**src/rtl/hazard_ctrl.sv**
```systemverilog
// hazard_ctrl: pipeline hazard controller for the IF/ID instruction register
// and the PC. Each cycle it decides whether IF/ID advances, holds or is
// flushed, and whether a bubble is injected into ID/EX.
//
// Parameters:
//   REG_IDX_W  register index width
//   LOAD_LAT   bubbles inserted per load-use hazard (legal range 1..4)
//   CNT_W      performance counter width
//
// Ports:
//   clk, rst                 clock, synchronous active-high reset
//   id_rs1/id_rs2            source indices of the instruction in ID
//   id_uses_rs1/id_uses_rs2  ID instruction actually reads rs1/rs2
//   ex_rd, ex_is_load        destination and load flag of the instruction in EX
//   ex_branch_taken          EX resolved a taken branch/jump
//   mem_busy                 data memory not ready, whole pipe freezes
//   pc_en, ir_en             PC / IF-ID load enables
//   ir_flush                 IF/ID clear
//   idex_bubble              inject NOP into ID/EX
//   state                    RUN=0, LSTALL=1, FLUSH=2, MWAIT=3
//   stall_cycles, flush_count, wait_cycles   performance counters
//
// Build option: define HAZ_PERF_CNT_EN to build the saturating performance
// counters; without it the three counter ports are tied to zero.

module hazard_ctrl #(
  parameter int REG_IDX_W = 5,
  parameter int LOAD_LAT  = 1,
  parameter int CNT_W     = 16
) (
  input  logic                 clk,
  input  logic                 rst,
  input  logic [REG_IDX_W-1:0] id_rs1,
  input  logic [REG_IDX_W-1:0] id_rs2,
  input  logic                 id_uses_rs1,
  input  logic                 id_uses_rs2,
  input  logic [REG_IDX_W-1:0] ex_rd,
  input  logic                 ex_is_load,
  input  logic                 ex_branch_taken,
  input  logic                 mem_busy,
  output logic                 pc_en,
  output logic                 ir_en,
  output logic                 ir_flush,
  output logic                 idex_bubble,
  output logic [1:0]           state,
  output logic [CNT_W-1:0]     stall_cycles,
  output logic [CNT_W-1:0]     flush_count,
  output logic [CNT_W-1:0]     wait_cycles
);

  localparam logic [1:0] S_RUN    = 2'd0;
  localparam logic [1:0] S_LSTALL = 2'd1;
  localparam logic [1:0] S_FLUSH  = 2'd2;
  localparam logic [1:0] S_MWAIT  = 2'd3;

  // The hazard cycle itself is the first bubble, so LSTALL only has to
  // cover the remaining LOAD_LAT-1 cycles; the counter ends at zero.
  localparam logic [1:0] CNT_INIT = 2'((LOAD_LAT >= 2) ? (LOAD_LAT - 2) : 0);

  logic [1:0] r_state;
  logic [1:0] r_cnt;
  logic [1:0] w_state_nxt;
  logic [1:0] w_cnt_nxt;
  logic       w_lu;
  logic       w_pc_en;
  logic       w_ir_en;
  logic       w_ir_flush;
  logic       w_idex_bubble;

  assign w_lu = ex_is_load && (ex_rd != '0) &&
                ((id_uses_rs1 && (id_rs1 == ex_rd)) ||
                 (id_uses_rs2 && (id_rs2 == ex_rd)));

  // Output decode: reset > freeze > branch > state-specific behaviour.
  always_comb begin
    w_pc_en       = 1'b1;
    w_ir_en       = 1'b1;
    w_ir_flush    = 1'b0;
    w_idex_bubble = 1'b0;
    if (rst) begin
      // Clears IF/ID on the same edge that resets the controller.
      w_pc_en       = 1'b0;
      w_ir_en       = 1'b0;
      w_ir_flush    = 1'b1;
      w_idex_bubble = 1'b1;
    end else if (mem_busy) begin
      w_pc_en = 1'b0;
      w_ir_en = 1'b0;
    end else if (ex_branch_taken) begin
      w_ir_en       = 1'b0;
      w_ir_flush    = 1'b1;
      w_idex_bubble = 1'b1;
    end else begin
      case (r_state)
        S_RUN, S_MWAIT: begin
          if (w_lu) begin
            w_pc_en       = 1'b0;
            w_ir_en       = 1'b0;
            w_idex_bubble = 1'b1;
          end
        end
        S_LSTALL: begin
          w_pc_en       = 1'b0;
          w_ir_en       = 1'b0;
          w_idex_bubble = 1'b1;
        end
        default: begin
          // FLUSH: ID holds the cleared NOP, so a hazard match is spurious.
        end
      endcase
    end
  end

  always_comb begin
    w_state_nxt = r_state;
    w_cnt_nxt   = r_cnt;
    if (mem_busy) begin
      // A load-use stall in progress is simply paused by the freeze.
      if (r_state != S_LSTALL) w_state_nxt = S_MWAIT;
    end else if (ex_branch_taken) begin
      w_state_nxt = S_FLUSH;
      w_cnt_nxt   = 2'd0;
    end else begin
      case (r_state)
        S_RUN, S_MWAIT: begin
          w_state_nxt = S_RUN;
          if (w_lu && (LOAD_LAT > 1)) begin
            w_state_nxt = S_LSTALL;
            w_cnt_nxt   = CNT_INIT;
          end
        end
        S_LSTALL: begin
          if (r_cnt == 2'd0) w_state_nxt = S_RUN;
          else               w_cnt_nxt   = r_cnt - 2'd1;
        end
        default: w_state_nxt = S_RUN;
      endcase
    end
  end

  // State register boundary
  always_ff @(posedge clk) begin
    if (rst) begin
      r_state <= S_RUN;
      r_cnt   <= 2'd0;
    end else begin
      r_state <= w_state_nxt;
      r_cnt   <= w_cnt_nxt;
    end
  end

  assign pc_en       = w_pc_en;
  assign ir_en       = w_ir_en;
  assign ir_flush    = w_ir_flush;
  assign idex_bubble = w_idex_bubble;
  assign state       = r_state;

`ifdef HAZ_PERF_CNT_EN
  logic [CNT_W-1:0] r_stall_cycles;
  logic [CNT_W-1:0] r_flush_count;
  logic [CNT_W-1:0] r_wait_cycles;

  function automatic logic [CNT_W-1:0] sat_inc(input logic [CNT_W-1:0] v);
    return (v == '1) ? v : v + 1'b1;
  endfunction

  // Performance counter boundary
  always_ff @(posedge clk) begin
    if (rst) begin
      r_stall_cycles <= '0;
      r_flush_count  <= '0;
      r_wait_cycles  <= '0;
    end else begin
      if (w_idex_bubble && !w_ir_flush) r_stall_cycles <= sat_inc(r_stall_cycles);
      if (w_ir_flush)                   r_flush_count  <= sat_inc(r_flush_count);
      if (mem_busy)                     r_wait_cycles  <= sat_inc(r_wait_cycles);
    end
  end

  assign stall_cycles = r_stall_cycles;
  assign flush_count  = r_flush_count;
  assign wait_cycles  = r_wait_cycles;
`else
  assign stall_cycles = '0;
  assign flush_count  = '0;
  assign wait_cycles  = '0;
`endif

endmodule

```
**config.mk**
```make
export PLATFORM = ihp-sg13g2
export DESIGN_NAME = hazard_ctrl
export DESIGN_NICKNAME = d
export VERILOG_FILES = /design/src/rtl/hazard_ctrl.sv
export SDC_FILE = /design/constraint.sdc
export NUM_CORES = 1
export LEC_CHECK = 0
export BUFFER_PORTS_ARGS = -buffer_cell sg13g2_buf_2
export CORE_AREA = 20 20 83 86
export DETAILED_ROUTE_END_ITERATION = 8
export DIE_AREA = 0 0 103 106
export HOLD_SLACK_MARGIN = 0.03
export PLACE_DENSITY = 0.63
export SYNTH_ARGS = -nofsm -noshare
export SYNTH_HDL_FRONTEND = slang
export SYNTH_SLANG_ARGS = --single-unit
```
**constraint.sdc**
```tcl
create_clock -name clk -period 1 [get_ports clk]
set_input_delay 0.15 -clock clk [delete_from_list [all_inputs] [get_ports clk]]
set_output_delay 0.15 -clock clk [all_outputs]
set_load 0.1 [all_outputs]
```
==> results of run 1 <==
==> kinds of logic after synthesis <==
group           synth area share
flops                      0.195
xor+xnor                   0.144
buf+inv                    0.362
other cells               0.0144
simple gates               0.189
compound gates            0.0955
==> final timing paths <==
check	endpoint	slack (ns)	cells past startpoint
min reg2reg	r_cnt[1]$_SDFFE_PP0P_	0.29	2
min	state[1]$_SDFFE_PP0P_	0.16	2
max reg2reg	r_cnt[0]$_SDFFE_PP0P_	0.23	4
max	pc_en	-0.19	7
==> area by class of cell <==
cell class | instances | area, µm² | area share
clock buffer | 4 | 34.5 | 0.0215
inverter | 3 | 18.1 | 0.0113
multi-input combinational | 39 | 472 | 0.295
sequential | 4 | 200 | 0.125
tie | 52 | 377 | 0.236
timing repair buffer | 32 | 499 | 0.312
==> per-stage QoR <==
step	cells	TNS (ns)	area [µm²]	total power [mW]	util
after CTS	132	-0.475	1570	0.884	0.417
after floorplan	146	-0.497	1390	0.704	-
after global placement	127	-0.408	1410	0.746	0.375
final	134	-0.534	1600	0.895	0.424
after detailed placement	127	-0.534	1410	0.749	0.375
after global routing	134	-0.782	1600	0.931	0.424
==> flip-flops by register name, indices dropped and copies added (netlist names) <==
register,cells
r_cnt,2
state,2
==> report_power, final <==
part / switching [mW] / internal (mW)
clock network: 0.0404 / 0.0697
logic: 0.460 / 0.0995
registers: 0.00184 / 0.223
total: 0.503 / 0.392
==> cells in the mapped netlist (all sizes together) <==
| master | number | area, µm² |
|---|---|---|
| a21o | 1 | 12.7 |
| a21oi | 4 | 36.3 |
| a22oi | 1 | 10.8 |
| and2 | 3 | 27.2 |
| buf | 48 | 348 |
| dfrbpq | 4 | 196 |
| inv | 3 | 16.3 |
| nand2 | 2 | 14.5 |
| nand2b | 4 | 36.3 |
| nand3 | 1 | 9.07 |
| nor3 | 3 | 27.2 |
| nor4 | 3 | 43.5 |
| o21ai | 4 | 36.3 |
| or2 | 2 | 18.1 |
| or4 | 1 | 14.5 |
| tiehi | 1 | 7.26 |
| tielo | 1 | 7.26 |
| xnor2 | 2 | 29.0 |
| xor2 | 8 | 116 |
==> timing repair <==
item / in CTS / in global routing
endpoints found under the setup margin: 3 / 3
hold endpoints to repair: 0 / 0
gates resized for setup: 8 / 1
setup buffers: 1 / 2
pin swaps: 13 / 5
==> worst max-delay path, stage by stage <==
cell and delay (ns):
buf_8 0.06, xor2_1 0.10, nor4_2 0.17, a22oi_1 0.12, o21ai_1 0.19, a21oi_2 0.14
buf_16 0.11
==> routing by layer <==
layer,GRT usage,vias up
Metal2,0.114,214
Metal1,-,286
Metal5,0,-
Metal3,0.0665,8
Metal4,0,0
==> impl_metrics.py, run 1 <==
metrics = {
    "sta": {
        "rsz0062_at_grt": "true",
        "post-route-period-util": 1.19,
        "setup_viol": 3,
        "drv_fanout": 0,
        "worst_slack_ns": -0.191,
        "slew-limit-headroom": 0.912,
        "fin_skew_ns": 0.00738,
        "hold_slack_ns": 0.164,
        "fmax_ghz": 0.840,
        "drv_slew": 0,
        "hold_violations": 0,
        "period_needed_ns": 1.19,
        "tightestPinTransition_ns": 0.221,
    },
    "yosys": {
        "yosysSeqAreaShare": 0.195,
        "synthCells": 96,
        "avgSynthCellArea_um2": 10.5,
        "yosysUniqueCellTypes": 20,
        "netlist_area_um2": 1010,
        "ys_ff_latch": 4,
        "ys_warn_count": 1,
    },
    "routing": {
        "vias_per_cell": 3.79,
        "vias": 508,
        "drtPass1Iterations": 4,
        "wire_per_inst_um": 25.2,
        "drt_iter0_drc": 27,
        "drtAntennaViolNets": 0,
        "drcViolationCount": 0,
        "wl_metal2_mm": 2.01,
        "topRoutingLayerUsed": "Metal4",
        "wl_metal4_um": 21,
        "drt_wl_total_mm": 3.37,
        "wl_metal3_mm": 1.34,
    },
    "clock_tree": {
        "htreeDepth": 1,
        "cts-hold-fix-buffers": 0,
        "root_buffer": "buf_2",
        "cts_tree": "done",
        "clk_latency_ns": 0.14,
        "cts.clk_slew.worst_paths_ns": 0.03,
        "numCtsBuffers": 3,
        "clk_path_buf_depth": 2,
        "clock-sinks": 4,
    },
    "pwr": {
        "p_leak_nw": 145,
        "power_density_nw_per_um2": 559,
        "ir_drop_mv": 4.95,
    },
    "finish": {
        "drive_gt1_frac": 0.299,
        "nNetsFinal": 157,
        "area_growth_pct": 58.9,
        "final_cell_mix": "48 x tielo, 21 x buf_2, 8 x xor2_1, 6 x buf_1, 5 x buf_8",
        "n_fill_cell": 252,
        "antenna_cells": 0,
        "layout.cells.most_common": "tielo",
    },
    "worst_setup_path": {
        "crit_path_max_fanout": 2,
        "r2r-start": "state[1]$_SDFFE_PP0P_",
        "worstPathArrival_ns": 1.04,
        "startpoint": "id_rs2[2]",
        "worst_setup_path_start_kind": "input pin",
        "crit_type": "input pin to output pin",
        "cp.required_ns": 0.85,
        "end_kind": "output pin",
    },
    "floorplan": {
        "die_h_um": 106,
        "initial_core_util": 0.267,
        "die_area_um2": 10900,
        "coreArea_um2": 3770,
        "row_count": 16,
        "io_pins": 76,
        "taps": 0,
        "die_w_um": 103,
    },
    "global_route": {
        "grt_max_degree": 7,
        "grt_pass1_vias": 575,
        "grt_usage": 0.0433,
        "grt_antenna_before_repair": 0,
        "grt_pass1_wl_mm": 4.71,
        "grt_overflow": 0,
    },
    "run": {
        "max-cap-violations": 0,
    },
    "min_path": {
        "min-delay-path-class": "input pin to flop",
        "holdCritStartpoint": "rst",
    },
    "place": {
        "port_buffers": 27,
        "place_worst_setup_slack_ns": -0.198,
        "dp_hpwl_mm": 2.97,
        "routabilityCongestion": 0.543,
    },
    "status": {
        "status": "complete, but fails checks",
        "violations": "setup timing",
    },
}
Note: power is estimated with default switching activity, not from simulation.
==> run 2, diff against run 1 <==
--- a/config.mk
+++ b/config.mk
@@ -6,11 +6,14 @@
 export NUM_CORES = 1
 export LEC_CHECK = 0
 export BUFFER_PORTS_ARGS = -buffer_cell sg13g2_buf_2
-export CORE_AREA = 20 20 83 86
+export CELL_PAD_IN_SITES_DETAIL_PLACEMENT = 1
+export CELL_PAD_IN_SITES_GLOBAL_PLACEMENT = 2
+export CORE_ASPECT_RATIO = 1.2
+export CORE_MARGIN = 20
+export CORE_UTILIZATION = 16
 export DETAILED_ROUTE_END_ITERATION = 8
-export DIE_AREA = 0 0 103 106
 export HOLD_SLACK_MARGIN = 0.03
-export PLACE_DENSITY = 0.63
+export PLACE_DENSITY = 0.83
 export SYNTH_ARGS = -nofsm -noshare
 export SYNTH_HDL_FRONTEND = slang
 export SYNTH_SLANG_ARGS = --single-unit
==> run 2 against run 1 <==
  * Sequential share of layout area decreased by 0.32 points
  * Register-to-register slack about the same
  * Critical path type unchanged
  * Core utilization decreased by 15 points
  * Hold slack got worse by 0.025 ns
  * First-iteration DRC count decreased by 59%
  * The flow still finishes with violations (setup timing)
==> impl_metrics.py, run 2 (same netlist as run 1, synthesis figures left out) <==
metrics = {
    "status": {
        "status": "complete, but fails checks",
        "violations": "setup timing",
    },
    "floorplan": {
        "coreArea_um2": 5990,
        "io_pins": 76,
        "taps": 0,
        "row_count": 22,
        "initial_core_util": 0.168,
        "die_w_um": 112,
        "die_h_um": 127,
        "die_area_um2": 14300,
    },
    "routing": {
        "drtPass1Iterations": 2,
        "topRoutingLayerUsed": "Metal3",
        "vias_per_cell": 3.68,
        "wl_metal2_mm": 1.67,
        "drcViolationCount": 0,
        "drtAntennaViolNets": 0,
        "vias": 482,
        "wl_metal3_mm": 1.52,
        "drt_wl_total_mm": 3.19,
        "wire_per_inst_um": 24.3,
        "wl_metal4_um": 0,
        "drt_iter0_drc": 11,
    },
    "pwr": {
        "p_leak_nw": 269,
        "power_density_nw_per_um2": 580,
        "total_power_mw": 0.953,
        "ir_drop_mv": 3.08,
    },
    "finish": {
        "antenna_cells": 0,
        "fin_cells": 131,
        "area_growth_pct": 63.1,
        "drive_gt1_frac": 0.298,
        "final_cell_mix": "48 x tielo, 17 x buf_2, 8 x xor2_1, 6 x buf_16",
        "stdcell_area_um2": 1640,
        "layout.cells.most_common": "tielo",
        "nNetsFinal": 154,
    },
    "sta": {
        "fmax_ghz": 0.879,
        "period_needed_ns": 1.14,
        "tightestPinTransition_ns": 0.219,
        "hold_slack_ns": 0.139,
        "slew-limit-headroom": 0.913,
        "rsz0062_at_grt": "true",
        "drv_fanout": 0,
        "setup_viol": 3,
        "fin_skew_ns": 0.00254,
        "post-route-period-util": 1.14,
        "worst_slack_ns": -0.138,
        "drv_slew": 0,
        "hold_violations": 0,
    },
    "worst_setup_path": {
        "cp.required_ns": 0.85,
        "slowest_delay_ns": 0.17,
        "worstPathArrival_ns": 0.99,
        "crit_path_max_fanout": 2,
        "crit_type": "input pin to output pin",
        "path_cells": "buf_16 > xor2_1 > nor4_2 > a22oi_1 > o21ai_1 > a21oi_2 > buf_16",
        "worst_path_most_repeated_cell": "buf_16",
        "end_kind": "output pin",
        "worst_setup_path_start_kind": "input pin",
        "cp_slowest_cell": "o21ai_1",
    },
    "place": {
        "dp_hpwl_mm": 2.81,
        "place_worst_setup_slack_ns": -0.182,
        "routabilityCongestion": 0.513,
        "port_buffers": 27,
        "dpl_cell_area_um2": 1410,
        "dp_cells": 127,
    },
    "clock_tree": {
        "cts.clk_slew.worst_paths_ns": 0.03,
        "postCtsSetupRepairBufs": 0,
        "cts_tree": "done",
        "numCtsBuffers": 3,
        "clock-sinks": 4,
        "root_buffer": "buf_4",
        "clk_latency_ns": 0.16,
        "clk_path_buf_depth": 2,
        "htreeDepth": 1,
    },
    "global_route": {
        "grt_antenna_before_repair": 0,
        "grt_pass1_vias": 557,
        "grt_max_degree": 7,
        "grt_usage": 0.0291,
        "grt_overflow": 0,
        "grt_pass1_wl_mm": 4.15,
    },
    "run": {
        "max-cap-violations": 0,
    },
    "min_path": {
        "min-delay-path-class": "input pin to flop",
    },
}
[run 2: worst paths after layout]
| check | cells past startpoint | end | start | slack, ns |
|---|---|---|---|---|
| hold / removal | 2 | state[1]$_SDFFE_PP0P_ | rst | 0.14 |
| setup / recovery | 7 | pc_en | id_rs2[2] | -0.14 |
| hold reg to reg | 2 | r_cnt[1]$_SDFFE_PP0P_ | r_cnt[1]$_SDFFE_PP0P_ | 0.29 |
| setup reg to reg | 4 | r_cnt[0]$_SDFFE_PP0P_ | state[1]$_SDFFE_PP0P_ | 0.22 |
[run 2: critical path: cells and delay by family]
family / cells / cell delay, ns
buffers and inverters: 2 / 0.17
and+or+nand+nor: 1 / 0.15
xor gates and xnor gates: 1 / 0.11
AOI/OAI and AO/OA: 3 / 0.41
[run 2: per-layer routing]
layer   vias up  track usage
Metal3        0       0.0538
Metal4        0            0
Metal1      281            -
Metal2      201       0.0633
Metal5        -            0
[run 2: layout make-up]
| class | count | area, µm² |
|---|---|---|
| tie cells | 52 | 377 |
| flip-flops and latches | 4 | 200 |
| repair buffers | 29 | 535 |
| inverters | 3 | 18.1 |
| multi-input cells | 39 | 461 |
| fillers | 479 | 4350 |
| clock buffers | 4 | 50.8 |
[run 2: metrics by stage]
| stage | TNS (ns) | utilization |
|---|---|---|
| 6_report | -0.337 | 0.274 |
| 3_3_place_gp | -0.482 | 0.236 |
| 2_1_floorplan | -0.497 | - |
| 4_1_cts | -0.383 | 0.262 |
| 5_1_grt | -0.526 | 0.274 |
| 3_5_place_dp | -0.477 | 0.236 |
[run 2: what timing repair did]
item | CTS | global route
cloned | 0 | 0
endpoints found under the setup margin | 3 | 3
hold buffers | 0 | 0
resized for setup | 7 | 4
pin swaps | 13 | 5
[run 2: report_power, final]
part	internal [mW]	total [mW]	switching [mW]
logic	0.108	0.561	0.453
registers	0.223	0.225	0.00210
clock network	0.120	0.167	0.0463
total	0.451	0.953	0.502
